File: src/rtl/mem_pkg.sv
// mem_pkg: shared constants and state encoding for the 64x8 RAM access sequencer
package mem_pkg;
    localparam int ADDR_W = 6;
    localparam int DATA_W = 8;
    localparam int WORD_W = 2 * DATA_W;
    typedef enum logic [2:0] {
        IDLE = 3'd0,
        WR0  = 3'd1,
        WR1  = 3'd2,
        RD0  = 3'd3,
        RD1  = 3'd4,
        RD2  = 3'd5,
        DONE = 3'd6
    } state_t;
endpackage

File: src/rtl/ram_access_ctrl.sv
// ram_access_ctrl: sequences byte/word requests into byte cycles on a 64x8 single-port RAM
//   req_*  : valid/ready request (we, word, addr, wdata), accepted only in IDLE
//   rsp_*  : one-cycle completion pulse with read data (high byte 0 for byte reads)
//   ram_*  : RAM pins, decoded from state and the latched request only; ram_q is the registered read
module ram_access_ctrl #(
    parameter int ADDR_W = mem_pkg::ADDR_W,
    parameter int DATA_W = mem_pkg::DATA_W
) (
    input  logic                clk,
    input  logic                rst_n,
    input  logic                req_valid,
    output logic                req_ready,
    input  logic                req_we,
    input  logic                req_word,
    input  logic [ADDR_W-1:0]   req_addr,
    input  logic [2*DATA_W-1:0] req_wdata,
    output logic                rsp_valid,
    output logic [2*DATA_W-1:0] rsp_rdata,
    output logic [ADDR_W-1:0]   ram_addr,
    output logic [DATA_W-1:0]   ram_data,
    output logic                ram_we,
    input  logic [DATA_W-1:0]   ram_q
);
    import mem_pkg::*;
    state_t state, next;
    logic lwe, lword;
    logic [ADDR_W-1:0] laddr, laddr1;
    logic [2*DATA_W-1:0] lwdata;
    // high byte of a word lives at A+1, wrapping modulo the RAM depth
    assign laddr1 = laddr + ADDR_W'(1);
    always_ff @(posedge clk or negedge rst_n) begin
        if (!rst_n) begin
            state     <= IDLE;
            lwe       <= 1'b0;
            lword     <= 1'b0;
            laddr     <= '0;
            lwdata    <= '0;
            rsp_rdata <= '0;
        end else begin
            state <= next;
            if (state == IDLE && req_valid) begin
                lwe    <= req_we;
                lword  <= req_word;
                laddr  <= req_addr;
                lwdata <= req_wdata;
            end
            if (state == RD1)
                rsp_rdata <= {lword ? rsp_rdata[2*DATA_W-1:DATA_W] : {DATA_W{1'b0}}, ram_q};
            if (state == RD2)
                rsp_rdata[2*DATA_W-1:DATA_W] <= ram_q;
        end
    end
    always_comb begin
        next      = IDLE;
        req_ready = state == IDLE;
        rsp_valid = state == DONE;
        ram_we    = state == WR0 || state == WR1;
        ram_addr  = (state == WR0 || state == RD0) ? laddr :
                    (state == WR1 || (state == RD1 && lword)) ? laddr1 : '0;
        ram_data  = state == WR0 ? lwdata[DATA_W-1:0] :
                    state == WR1 ? lwdata[2*DATA_W-1:DATA_W] : '0;
        case (state)
            IDLE:    next = req_valid ? (req_we ? WR0 : RD0) : IDLE;
            WR0:     next = lword ? WR1 : DONE;
            WR1:     next = DONE;
            RD0:     next = RD1;
            RD1:     next = lword ? RD2 : DONE;
            RD2:     next = DONE;
            default: next = IDLE;
        endcase
    end
    logic unused_lwe;
    assign unused_lwe = lwe;
endmodule

File: config.mk
export PLATFORM = asap7
export DESIGN_NAME = ram_access_ctrl
export DESIGN_NICKNAME = d
export VERILOG_FILES = /design/src/rtl/mem_pkg.sv /design/src/rtl/ram_access_ctrl.sv
export SDC_FILE = /design/constraint.sdc
export NUM_CORES = 1
export LEC_CHECK = 0
export ABC_AREA = 1
export CAP_MARGIN = 20
export CELL_PAD_IN_SITES_DETAIL_PLACEMENT = 0
export CELL_PAD_IN_SITES_GLOBAL_PLACEMENT = 1
export CORE_UTILIZATION = 49
export CORNER = WC
export DETAILED_ROUTE_END_ITERATION = 16
export DONT_BUFFER_PORTS = 1
export GPL_TIMING_DRIVEN = 0
export MAX_ROUTING_LAYER = M5
export PLACE_DENSITY_LB_ADDON = 0.1
export SETUP_SLACK_MARGIN = 20.0
export SYNTH_ARGS = -nofsm -noshare
export SYNTH_HDL_FRONTEND = slang
export SYNTH_SLANG_ARGS = --single-unit
File: constraint.sdc
# times in ps, capacitances in fF
create_clock -name clk -period 439 [get_ports clk]
set_clock_uncertainty 10 [all_clocks]
set_input_delay 109.75 -clock clk [delete_from_list [all_inputs] [get_ports clk]]
set_output_delay 109.75 -clock clk [all_outputs]
set_load 1 [all_outputs]
File: asap7_excerpts/config.mk
# Excerpt of asap7/config.mk
# A value set with ?= is a default, which the design's own settings replace.
export DONT_USE_CELLS          = *x1p*_ASAP7* *xp*_ASAP7*
export DONT_USE_CELLS          += SDF* ICG*
export IO_PLACER_H             ?= M4
export IO_PLACER_V             ?= M5
export MIN_ROUTING_LAYER       ?= M2
export MIN_CLK_ROUTING_LAYER   ?= M4
export MAX_ROUTING_LAYER       ?= M7
File: asap7_excerpts/tech.lef
# Excerpt of asap7/lef/asap7_tech_1x_201209.lef
LAYER M2
  TYPE ROUTING ;
  DIRECTION HORIZONTAL ;
  WIDTH 0.018 ;
  PITCH 0.045 0.036 ;
END M2
LAYER M3
  TYPE ROUTING ;
  DIRECTION VERTICAL ;
  PITCH 0.036 ;
  WIDTH 0.018 ;
END M3
LAYER M4
  TYPE ROUTING ;
  DIRECTION HORIZONTAL ;
  PITCH 0.048 ;
  WIDTH 0.024 ;
END M4
LAYER M5
  TYPE ROUTING ;
  DIRECTION VERTICAL ;
  PITCH 0.048 ;
  WIDTH 0.024 ;
END M5
LAYER M6
  TYPE ROUTING ;
  DIRECTION HORIZONTAL ;
  PITCH 0.064 ;
  WIDTH 0.032 ;
END M6
LAYER M7
  TYPE ROUTING ;
  DIRECTION VERTICAL ;
  PITCH 0.064 ;
  WIDTH 0.032 ;
  TYPE ROUTING ;
  DIRECTION VERTICAL ;
END M7
# Excerpt of asap7/lef/asap7sc7p5t_28_R_1x_220121a.lef
SITE asap7sc7p5t
  CLASS CORE ;
  SIZE 0.054 BY 0.270 ;
END asap7sc7p5t
File: asap7_excerpts/setRC.tcl
# Excerpt of asap7/setRC.tcl
# kohm/um and fF/um, for estimates until the routed wires are extracted.
set_layer_rc -layer M2 -resistance 4.62311E-02 -capacitance 1.84542E-01
set_layer_rc -layer M3 -resistance 3.63251E-02 -capacitance 1.53955E-01
set_layer_rc -layer M4 -resistance 2.03083E-02 -capacitance 1.89434E-01
set_layer_rc -layer M5 -resistance 1.93005E-02 -capacitance 1.71593E-01
set_layer_rc -layer M6 -resistance 1.18619E-02 -capacitance 1.76146E-01
set_layer_rc -layer M7 -resistance 1.25311E-02 -capacitance 1.47030E-01
set_wire_rc -signal -resistance 3.23151E-02 -capacitance 1.73323E-01
set_wire_rc -clock -resistance 5.13971E-02 -capacitance 1.44549E-01
File: asap7_excerpts/cells.lib
/* Parts of the Liberty data used for synthesis and timing (excerpt, values as in the source). It
   holds, for a selection of cell families, the type with the most total area after synthesis of the
   first run. Some cells of the worst setup path after synthesis of the first run are included.
   Delay tables are given for some arcs of that path. All files have the units and conditions of the
   first. Everything else is left out. */
/* asap7/lib/NLDM/asap7sc7p5t_AO_RVT_SS_nldm_211120.lib.gz */
library (asap7sc7p5t_AO_RVT_SS_nldm_211120) {
  delay_model : table_lookup;
  capacitive_load_unit (1,ff);
  leakage_power_unit : "1pW";
  time_unit : "1ps";
  voltage_unit : "1V";
  input_threshold_pct_fall : 50;
  input_threshold_pct_rise : 50;
  nom_temperature : 100;
  nom_voltage : 0.63;
  output_threshold_pct_fall : 50;
  output_threshold_pct_rise : 50;
  slew_lower_threshold_pct_fall : 10;
  slew_lower_threshold_pct_rise : 10;
  slew_upper_threshold_pct_fall : 90;
  slew_upper_threshold_pct_rise : 90;
  operating_conditions (PVT_0P63V_100C) {
    process : 1;
    temperature : 100;
    voltage : 0.63;
  }
  cell (AO21x1_ASAP7_75t_R) {
    area : 0.08748;
    leakage_power () {
      value : 1595.57;
    }
    pin (Y) {
      direction : output;
      function : "(A1 * A2) + (B)";
    }
    pin (A1) {
      direction : input;
      capacitance : 0.514506;
      rise_capacitance : 0.514506;
      fall_capacitance : 0.50706;
    }
    pin (A2) {
      direction : input;
      capacitance : 0.528252;
      rise_capacitance : 0.528014;
      fall_capacitance : 0.528252;
    }
    pin (B) {
      direction : input;
      capacitance : 0.529141;
      rise_capacitance : 0.525341;
      fall_capacitance : 0.529141;
    }
  }
}
/* asap7/lib/NLDM/asap7sc7p5t_INVBUF_RVT_SS_nldm_220122.lib.gz */
library (asap7sc7p5t_INVBUF_RVT_SS_nldm_211120) {
  cell (INVx1_ASAP7_75t_R) {
    area : 0.04374;
    leakage_power () {
      value : 707.158;
    }
    pin (Y) {
      direction : output;
      function : "!A";
    }
    pin (A) {
      direction : input;
      capacitance : 0.578766;
      rise_capacitance : 0.578766;
      fall_capacitance : 0.578112;
    }
  }
}
/* asap7/lib/NLDM/asap7sc7p5t_OA_RVT_SS_nldm_211120.lib.gz */
library (asap7sc7p5t_OA_RVT_SS_nldm_211120) {
  cell (OAI21x1_ASAP7_75t_R) {
    area : 0.11664;
    leakage_power () {
      value : 1909.21;
    }
    pin (Y) {
      direction : output;
      function : "(!A1 * !A2) + (!B)";
    }
    pin (A1) {
      direction : input;
      capacitance : 1.02824;
      rise_capacitance : 1.02824;
      fall_capacitance : 1.01848;
    }
    pin (A2) {
      direction : input;
      capacitance : 0.874367;
      rise_capacitance : 0.874367;
      fall_capacitance : 0.872499;
    }
    pin (B) {
      direction : input;
      capacitance : 1.16756;
      rise_capacitance : 1.16664;
      fall_capacitance : 1.16756;
    }
  }
}
/* asap7/lib/NLDM/asap7sc7p5t_SEQ_RVT_SS_nldm_220123.lib */
library (asap7sc7p5t_SEQ_RVT_SS_nldm_220123) {
  lu_table_template (delay_template_7x7) {
    variable_1 : input_net_transition;
    variable_2 : total_output_net_capacitance;
  }
  cell (DFFASRHQNx1_ASAP7_75t_R) {
    area : 0.37908;
    leakage_power () {
      value : 4004.39;
    }
    pin (QN) {
      direction : output;
      function : "IQN";
      timing () {
        related_pin : "CLK";
        timing_sense : non_unate;
        timing_type : rising_edge;
        cell_fall (delay_template_7x7) {
          index_1 ("5, 10, 20, 40, 80, 160, 320");
          index_2 ("0.72, 1.44, 2.88, 5.76, 11.52, 23.04, 46.08");
          values ( \
            "80.3453, 89.6984, 103.894, 124.444, 157.11, 215.258, 327.35", \
            "82.1774, 91.5516, 105.75, 126.286, 158.988, 217.08, 329.112", \
            "85.879, 95.2297, 109.433, 129.978, 162.66, 220.817, 332.963", \
            "92.7843, 102.134, 116.347, 136.878, 169.595, 227.733, 339.94", \
            "103.8, 113.186, 127.4, 147.952, 180.674, 238.76, 350.848", \
            "119.48, 128.851, 143.06, 163.615, 196.357, 254.443, 366.515", \
            "141.763, 151.05, 165.217, 185.76, 218.484, 276.574, 388.898" \
          );
        }
      }
    }
    pin (CLK) {
      direction : input;
      capacitance : 0.433982;
      rise_capacitance : 0.433982;
      fall_capacitance : 0.433396;
    }
    pin (D) {
      direction : input;
      capacitance : 0.527811;
      rise_capacitance : 0.527811;
      fall_capacitance : 0.521693;
    }
    pin (RESETN) {
      direction : input;
      capacitance : 0.704025;
      rise_capacitance : 0.704025;
      fall_capacitance : 0.701066;
    }
    pin (SETN) {
      direction : input;
      capacitance : 1.02641;
      rise_capacitance : 1.02641;
      fall_capacitance : 1.0259;
    }
    ff (IQN,IQNN) {
      clear : "!SETN";
      clocked_on : "CLK";
      next_state : "!D";
      preset : "!RESETN";
    }
  }
}
/* asap7/lib/NLDM/asap7sc7p5t_SIMPLE_RVT_SS_nldm_211120.lib.gz */
library (asap7sc7p5t_SIMPLE_RVT_SS_nldm_211120) {
  lu_table_template (delay_template_7x7_x1) {
    variable_1 : input_net_transition;
    variable_2 : total_output_net_capacitance;
  }
  cell (NAND2x2_ASAP7_75t_R) {
    area : 0.1458;
    pin (Y) {
      direction : output;
      function : "(!A) + (!B)";
      timing () {
        related_pin : "A";
        timing_sense : negative_unate;
        timing_type : combinational;
        cell_rise (delay_template_7x7_x1) {
          index_1 ("5, 10, 20, 40, 80, 160, 320");
          index_2 ("1.44, 2.88, 5.76, 11.52, 23.04, 46.08, 92.16");
          values ( \
            "14.9788, 19.7408, 29.1277, 47.7103, 84.7072, 158.603, 306.278", \
            "16.5753, 21.4107, 30.8339, 49.3791, 86.3602, 160.253, 307.951", \
            "20.1572, 24.9434, 34.3372, 53.0471, 89.985, 163.855, 311.448", \
            "26.9107, 32.4294, 42.0363, 60.6491, 97.5008, 171.612, 319.225", \
            "36.1558, 43.7543, 56.1302, 75.4847, 112.696, 186.399, 333.479", \
            "49.1824, 59.5327, 76.3554, 102.763, 143.117, 216.346, 364.073", \
            "67.3829, 81.1114, 104.489, 140.432, 195.75, 278.498, 424.51" \
          );
        }
      }
    }
    pin (A) {
      direction : input;
      capacitance : 1.79122;
      rise_capacitance : 1.79122;
      fall_capacitance : 1.73033;
    }
    pin (B) {
      direction : input;
      capacitance : 1.91095;
      rise_capacitance : 1.91095;
      fall_capacitance : 1.90864;
    }
  }
  cell (NOR2x1_ASAP7_75t_R) {
    area : 0.08748;
    leakage_power () {
      value : 1352.53;
    }
    pin (Y) {
      direction : output;
      function : "(!A * !B)";
    }
    pin (A) {
      direction : input;
      capacitance : 0.940205;
      rise_capacitance : 0.913092;
      fall_capacitance : 0.940205;
    }
    pin (B) {
      direction : input;
      capacitance : 0.955654;
      rise_capacitance : 0.955654;
      fall_capacitance : 0.953931;
    }
  }
}
; ---- After elaboration in Yosys (flattened, before gate mapping)
; Cells that the tools add are included.
[word_totals]
ramBits = 0
out_inout_bits = 33
mem_count = 0
regBits = 42
mem_bits_ro = 0
latchBits = 0
word_cells = 35
[op_classes]
eq_ne = 7
div = 0
bitwise = 0
order_cmp = 0
multipliers = 0
n_reduce_logical = 9
n_addsub = 1
mux = 12
shifts = 0
[ops]
columns = op, n
row1 = $mux 8, 4
row2 = $mux 16, 1
row3 = $pmux 3 s5, 1
row4 = $mux 6, 2
row5 = $eq 3x3->1 const B, 3
row6 = $add 6x1->6 const B, 1
row7 = $eq 3x2->1 const B, 2
row8 = $mux 2, 3
row9 = $eq 3x1->1 const B, 1
row10 = $logic_not 3->1, 1
row11 = $logic_or 1x1->1, 3
row12 = $mux 3, 1
row13 = $logic_and 1x1->1, 2
row14 = $ne 2x1->1 const B, 1
row15 = $reduce_and 2->1, 1
row16 = $reduce_bool 2->1, 1
row17 = $reduce_or 2->1, 1

; ---- Logic depth before layout (Yosys ltp)
; Gate-level depths: netlist of the first run.
[depth]
word_depth = 5
depth_mapped = 7

; ---- Worst setup path before layout of the first run
; No wires, ideal clock.
[synth_timing]
path_kind = reg2out
start = register state[1]
end = output port ram_addr[1]
stages_incl_launch_ff = 5
n_path_buf = 0
arrival_ps = 283.0
path_slack_ps = 36.3
required_ps = 319.2
path_cell_list = DFFASRHQNx1 NAND2x2 NOR2x1 NOR3x1 NOR2x1
[synth_via]
elab_chain_len = 5
elab_cells_between_ends = 9
cone_classes = eq/ne (4) / mux (2) / reduce/logical (3)
[synth_rtl]
columns = item, line
row1 = "start, declared", ram_access_ctrl.sv:25  ; state_t state, next;
row2 = "start signal, assigned", ram_access_ctrl.sv:40  ; state <= next;
row3 = $eq 3x3->1, ram_access_ctrl.sv:59  ; (state == WR1 || (state == RD1 && lword)) ? laddr1 : '0;
row4 = $logic_and 1x1->1, ram_access_ctrl.sv:59
row5 = $logic_or 1x1->1, ram_access_ctrl.sv:59
row6 = $mux 6, ram_access_ctrl.sv:59
row7 = $mux 6 *, ram_access_ctrl.sv:58  ; ram_addr = (state == WR0 || state == RD0) ? laddr :
row8 = "end, declared", ram_access_ctrl.sv:19  ; output logic [ADDR_W-1:0] ram_addr,
; Mark *: on every way between the ends. The rest lies on a longest branch, timed or not.

; ---- Worst setup path after layout of the first run
[layout_timing]
start = register state[1]
end = output port ram_addr[5]
; The elaborated chain is that of the path after synthesis.

; ---- Use of the excerpt's cells after synthesis of the first run
[synth_cell_usage]
columns = cell_type, n, area_um2
row1 = DFFASRHQNx1, 42, 15.921
row2 = OAI21x1, 49, 5.715
row3 = INVx1, 74, 3.237
row4 = NOR2x1, 19, 1.662
row5 = AO21x1, 12, 1.050
row6 = NAND2x2, 2, 0.292
row7 = other types (21), 60, 7.261
row8 = total, 258, 35.138

; ---- Worst setup path after synthesis of the first run, arc by arc
; No wires, ideal clock.
[synth_path_start]
path_kind = reg2out
launch_clock_arrival_ps = 0.0
[synth_path_arcs]
columns = cell_type, pins, edge_in_out, input_transition_ps, fanout, output_load_fF, cell_delay_ps
row1 = DFFASRHQNx1, CLK -> QN, rise -> fall, 0.0, 6, 6.74, 128.1
row2 = NAND2x2, A -> Y, fall -> rise, 95.8, 2, 2.84, 46.6
row3 = NOR2x1, A -> Y, rise -> fall, 51.7, 3, 2.72, 38.9
row4 = NOR3x1, A -> Y, fall -> rise, 42.0, 3, 3.05, 39.0
row5 = NOR2x1, A -> Y, rise -> fall, 60.2, 1, 1.00, 30.3
[synth_capture]
arrival_ps = 283.0
required_ps = 319.3
path_slack_ps = 36.3

==> results of run 1 <==
critical path: cells and delay by family (launching register included):
family | cells | cell delay, ps
buf+inv | 3 | 102
flops | 1 | 105
simple gates | 2 | 49
compound gates | 1 | 27
power by group:
part / internal (mW) / switching [mW]
sequential: 0.149 / 0.0239
clock: 0.0160 / 0.0282
combinational: 0.123 / 0.157
total: 0.287 / 0.209
metal layers:
metal	vias up	share of wire (%)	GRT usage, %
M7	-	0	-
M4	39	9.0	4.04
M2	1284	38	15.7
M3	95	48	14.7
M6	0	0	-
M1	905	-	-
M5	0	5.0	2.75
what timing repair did:
action | CTS | global route
setup buffers | 17 | 0
endpoints found under the hold margin | 42 | 13
hold buffers | 1 | 13
setup endpoints to repair | 17 | 34
pin swaps | 7 | 7
cloned | 1 | 0
cell usage in the layout, fill, tap and decap left out, drive strengths merged:
cell | synthesis | final
NAND2 | 11 | 11
OR4 | 1 | 1
AO21 | 12 | 12
OA21 | 1 | 1
AND3 | 1 | 1
OAI22 | 9 | 9
NOR3 | 2 | 2
OAI21 | 49 | 49
INV | 78 | 79
OR3 | 2 | 2
AO22 | 8 | 8
AND2 | 1 | 1
NOR2 | 20 | 20
DFFASRHQN | 42 | 42
TIEHI | 1 | 42
XOR2 | 3 | 3
AOI21 | 4 | 4
BUF | 13 | 51
per-stage QoR:
step / util (%) / hold slack, ps / setup slack [ps]
2_1_floorplan: - / 70.3 / 36.3
3_3_place_gp: 54.9 / 72.4 / 7.97
3_5_place_dp: 54.9 / 72.4 / 7.51
4_1_cts: 59.3 / 4.69 / -45.4
5_1_grt: 60.7 / 0.342 / -63.7
6_report: 60.7 / 1.73 / -44.8
final timing paths:
| path | start | endpoint | slack [ps] | cells past startpoint |
|---|---|---|---|---|
| min in group clk | req_wdata[2] | lwdata[2] | 6 | 2 |
| max in group asynchronous | rst_n | lwdata[4] | 358 | 1 |
| setup reg to reg | state[1] | laddr[4] | 32 | 9 |
| hold reg to reg | rsp_rdata[11] | rsp_rdata[11] | 71 | 1 |
| hold / removal | rst_n | laddr[3] | 2 | 1 |
| setup / recovery | state[1] | ram_addr[5] | -45 | 6 |
sequential cells by signal, summed over array words and instances, names as in the netlist:
| signal | count |
|---|---|
| lwdata | 16 |
| rsp_rdata | 16 |
| laddr | 6 |
| state | 3 |
| lword | 1 |
cell type report:
cell class / instances / area, um2
Buffer: 13 / 1.87
Sequential cell: 42 / 15.9
Multi-Input combinational cell: 124 / 14.4
Clock buffer: 6 / 0.539
Tap cell: 62 / 1.81
Timing Repair Buffer: 32 / 2.80
Tie cell: 42 / 1.84
Fill cell: 437 / 27.7
Inverter: 78 / 3.56
Clock inverter: 1 / 0.0729
logic make-up (layout without fill, tap and decap cells):
| logic type | count (synthesis) | in the layout |
|---|---|---|
| xor gates and xnor gates | 3 | 3 |
| AOI/OAI and AO/OA | 83 | 83 |
| buffers and inverters | 91 | 130 |
| DFF | 42 | 42 |
| other | 1 | 42 |
| and+or+nand+nor | 38 | 38 |
==> out/metrics.cfg, run 1 <==
[routing]
drtIter0Drc=30
wl_per_cell_um=1.65
m3_length_um=313
wl_m2_um=252
dr.pass1.iters=2
dr_wl_m4_um=59
post-route-drc-count=0
postRouteAntennaNets=0
via_per_inst=5.81
routed_wl_um=658
vias=2323

[power_and_ir_drop]
p_total_mw=0.497
irDropWorstVdd_uv=2560
power.density_nw_per_um2=11600
leakage_nw=397

[logic_synthesis]
syn-cell-area_um2=35.1
ys_warn_count=1
ys_ff_latch=42
synth_top_area_share_pct=45.3
ys_types=27
synthAdderAreaFrac_pct=0
synth-async-reset-ratio_pct=100
synth_comb_area_leader=compound AO/OA/AOI/OAI gates
yosysMostFrequentCell=INVx1
synth_top_cell_by_area=DFFASRHQNx1
seq_area_frac_synth_pct=45.3
synthTopCellsByCount=74 x INVx1, 49 x OAI21x1, 42 x DFFASRHQNx1
yosys-top-cells-area=DFFASRHQNx1 45%, OAI21x1 16%, INVx1 9.2%
synth-compound-area-share_pct=27.6
synth-xor-area-share_pct=1.37
synth-simple-area-share_pct=10.4
synth_area_per_cell_um2=0.136
synth_cells=258
yosys_most_used_dff=DFFASRHQNx1

[worst_setup_path]
path_cells=BUFx3, BUFx6f, NOR2x2, BUFx6f, NOR3x2, AOI21x1
crit_path_max_incr_delay_ps=105
cp_common_cell=BUFx6f
crit_arrival_ps=364
worstPathRequired_ps=319
crit_slowest_cell=DFFASRHQNx1
critPathLaunchType=register
path_class=register to output pin
end_kind=output pin
critPathMaxFanout=4

[timing]
rsz0062_at_grt=true
slew_headroom_pct=48.8
finalSetupViolCount=17
drv_slew=0
max_freq_mhz=2070
finalHoldViolCount=0
timing.final.ws_setup_ps=-44.8
finalCritPeriodShare_pct=110
period_minus_slack_ps=484
tightest_slew_ps=164
fin_tns_setup_ps=-613

[clocking]
clk_pin_slew_worst_paths_ps=60
cts_buffer_depth=2
clkSinkCount=42
numCtsBuffers=5
cts_tree=built
htree_levels=2
root_buffer=BUFx2
clk_latency_ps=80

[floorplan]
coreArea_um2=70.5
io_pins=68
die-area_um2=110
die_y_um=10.5
start_util_pct=49.8
dieWidth_um=10.5
rows=31

[job]
cap_viol_max_count=0

[finish]
drive_gt1_share_pct=22.8
final_cell_area_um2=42.8
fin_cells=400
n_antenna_cell=0
finalNetCount=373
area_delta_synth_final_pct=21.8

[global_routing]
grt-ovfl-total=0
grt_usage_pct=9.84
grt_pass1_wl_mm=1.04
grt_pass1_vias=2213
grt_max_degree=43

[placement]
place_area_um2=38.7
place.detailed.hpwl_um=463
place.gp.congestion=0.553
dp_cells=361
io_buffers=0

[run_status]
violations=setup timing
status=finished with violations

[min_path]
hold_path.class=input pin to async pin

Note: power is estimated with default switching activity, not from simulation.
==> run 2, diff against run 1 <==
CELL_PAD_IN_SITES_DETAIL_PLACEMENT = not set   (was 0)
CELL_PAD_IN_SITES_GLOBAL_PLACEMENT = not set   (was 1)
CORE_UTILIZATION = 50   (was 49)
CTS_CLUSTER_SIZE = 30   (was not set)
PLACE_DENSITY = 0.68   (was not set)
PLACE_DENSITY_LB_ADDON = not set   (was 0.1)
==> run 2 against run 1 <==
  * The run still ends with setup timing unresolved
  * Design area is 0.44% higher
  * Final cell count is 0.25% higher
  * Total power is 0.32% higher
  * Combinational power hardly changed
  * Critical path type unchanged
==> out/metrics.cfg, run 2 (same netlist as run 1, synthesis figures left out) <==
[run_status]
status=finished with violations
violations=setup timing

[finish]
area_delta_synth_final_pct=22.3
final_cell_mix=73 x INVx1, 49 x OAI21x1, 42 x DFFASRHQNx1, 42 x TIEHIx1, 35 x BUFx2
top_regs=lwdata x16, rsp_rdata x16, laddr x6
drive_gt1_share_pct=24.6  ; +1.9 points
fillers=356  ; -19%
mostFrequentLayoutCell=INVx1
n_antenna_cell=0  ; unchanged
finalNetCount=375  ; +0.54%
final_cell_area_um2=43.0  ; +0.44%
fin_util_pct=63.8  ; +3.1 points

[placement]
place.gp.congestion=0.554  ; +0.33%
place.detailed.hpwl_um=460  ; -0.67%
detailedPlace.worstSlack_ps=8.29  ; +0.780 ps
io_buffers=0  ; unchanged
place_area_um2=38.7  ; -0.15%

[worst_setup_path]
critPathLaunchType=register
path_class=register to output pin
end_kind=output pin
worstPathRequired_ps=319  ; about the same
critPathLaunch=state[2]
r2r-start=state[0]
timing.rr.end=rsp_rdata[5]
critPathMaxFanout=6  ; +2
crit_arrival_ps=361  ; -4 ps
r2r_cells=8  ; -1
reg2reg_slack_ps=56  ; +24 ps

[routing]
routed_wl_um=642  ; -2.4%
wl_per_cell_um=1.60  ; -2.7%
postRouteAntennaNets=0  ; unchanged
drtIter0Drc=20  ; -33%
dr.pass1.iters=2  ; unchanged
post-route-drc-count=0  ; unchanged
via_per_inst=5.89  ; +1.4%
vias=2361  ; +1.6%

[min_path]
holdPathEnd=lwdata[10]
hp-start=req_wdata[10]
hold_depth=2
hold_path.class=input pin to register

[job]
cap_viol_max_count=0  ; unchanged

[timing]
timing.final.ws_setup_ps=-41.3  ; +3.53 ps
rsz0062_at_grt=true
period_minus_slack_ps=480  ; -3.53 ps
max_freq_mhz=2080  ; +0.73%
slew_headroom_pct=48.6  ; -0.25 points
finalHoldViolCount=0  ; unchanged
finalSetupViolCount=16  ; -1
drv_slew=0  ; unchanged
tightest_slew_ps=165  ; +0.801 ps
finalCritPeriodShare_pct=109  ; -0.80 points

[global_routing]
grt_usage_pct=9.43  ; -0.41 points
grt_max_degree=43  ; unchanged
grt-ovfl-total=0  ; unchanged
grt_pass1_vias=2094  ; -5.4%
grt_pass1_wl_um=986  ; -5.0%

[clocking]
clk_pin_slew_worst_paths_ps=61  ; about the same
htree_levels=2  ; unchanged
clkSinkCount=42  ; unchanged
cts_buffer_depth=2  ; unchanged
root_buffer=BUFx2
numCtsBuffers=5  ; unchanged
cts_tree=built
clk_latency_ps=80  ; about the same

[floorplan]
die_y_um=10.4  ; -0.81%
start_util_pct=52.2  ; +2.3 points
die-area_um2=108  ; -1.6%
rows=30  ; -3.2%
io_pins=68  ; unchanged
coreArea_um2=67.4  ; -4.5%
dieWidth_um=10.4  ; -0.81%

[power_and_ir_drop]
irDropWorstVdd_uv=2820  ; +10%
leakage_nw=402  ; +1.2%
power.density_nw_per_um2=11600  ; -0.12%

## run 2: critical path, stage by stage, from the launching register on
cell and delay (ps):
DFFASRHQNx1 104, BUFx6f 41, NAND2x2 23, NOR2x2 27, BUFx6f 33, NOR3x2 24, NOR2x1 26
## run 2: metrics by stage
stage          hold slack (ps)  std cells  TNS [ps]  total power, mW
2_1_floorplan             70.3        299         0            0.392
3_3_place_gp              72.5        359         0            0.415
3_5_place_dp              72.6        359         0            0.417
4_1_cts                   2.76        379      -602            0.494
5_1_grt                  0.240        401      -832            0.521
6_report                  6.79        401      -552            0.498
## run 2: timing repair
action / 4_1_cts / 5_1_grt
endpoints found under the setup margin: 17 / 17
pin swaps: 7 / 2
endpoints found under the hold margin: 42 / 17
gates cloned: 1 / 0
hold buffers: 1 / 17
setup buffers: 10 / 5
## run 2: final cells by class
type | count | area (um2) | share of cell area (%)
clock inverter | 1 | 0.102 | 0.237
sequential | 42 | 15.9 | 37.0
multi-input combinational | 124 | 14.5 | 33.7
buffer | 13 | 1.87 | 4.34
clock buffer | 7 | 0.642 | 1.49
tap | 60 | 1.75 | 4.07
inverter | 78 | 3.59 | 8.34
timing repair buffer | 34 | 2.78 | 6.48
tie | 42 | 1.84 | 4.27
## run 2: how the worst max path moves through the flow
stage | slack [ps] | depth (start not counted) | to
after detailed placement | 8 | 4 | ram_addr[1]
final | -41 | 6 | ram_addr[1]
after CTS | -43 | 6 | ram_addr[1]
after floorplan | 36 | 4 | ram_addr[1]
after global routing | -62 | 6 | ram_addr[3]
after global placement | 10 | 4 | ram_addr[1]
## run 2: where the power goes
| part | internal, mW | leakage (nW) | switching, mW |
|---|---|---|---|
| sequential | 0.149 | 94.1 | 0.0237 |
| combinational | 0.119 | 296 | 0.157 |
| clock | 0.0196 | 11.7 | 0.0292 |
## run 2: layer usage
layer / wire (um) / part of all wire, % / global-route usage [%] / up-vias
M4: 69 / 11 / 3.50 / 39
M6: 0 / 0 / - / 0
M2: 241 / 38 / 16.1 / 1271
M3: 296 / 46 / 13.2 / 141
M5: 35 / 5.5 / 2.98 / 0
M1: - / - / - / 910
M7: 0 / 0 / - / -
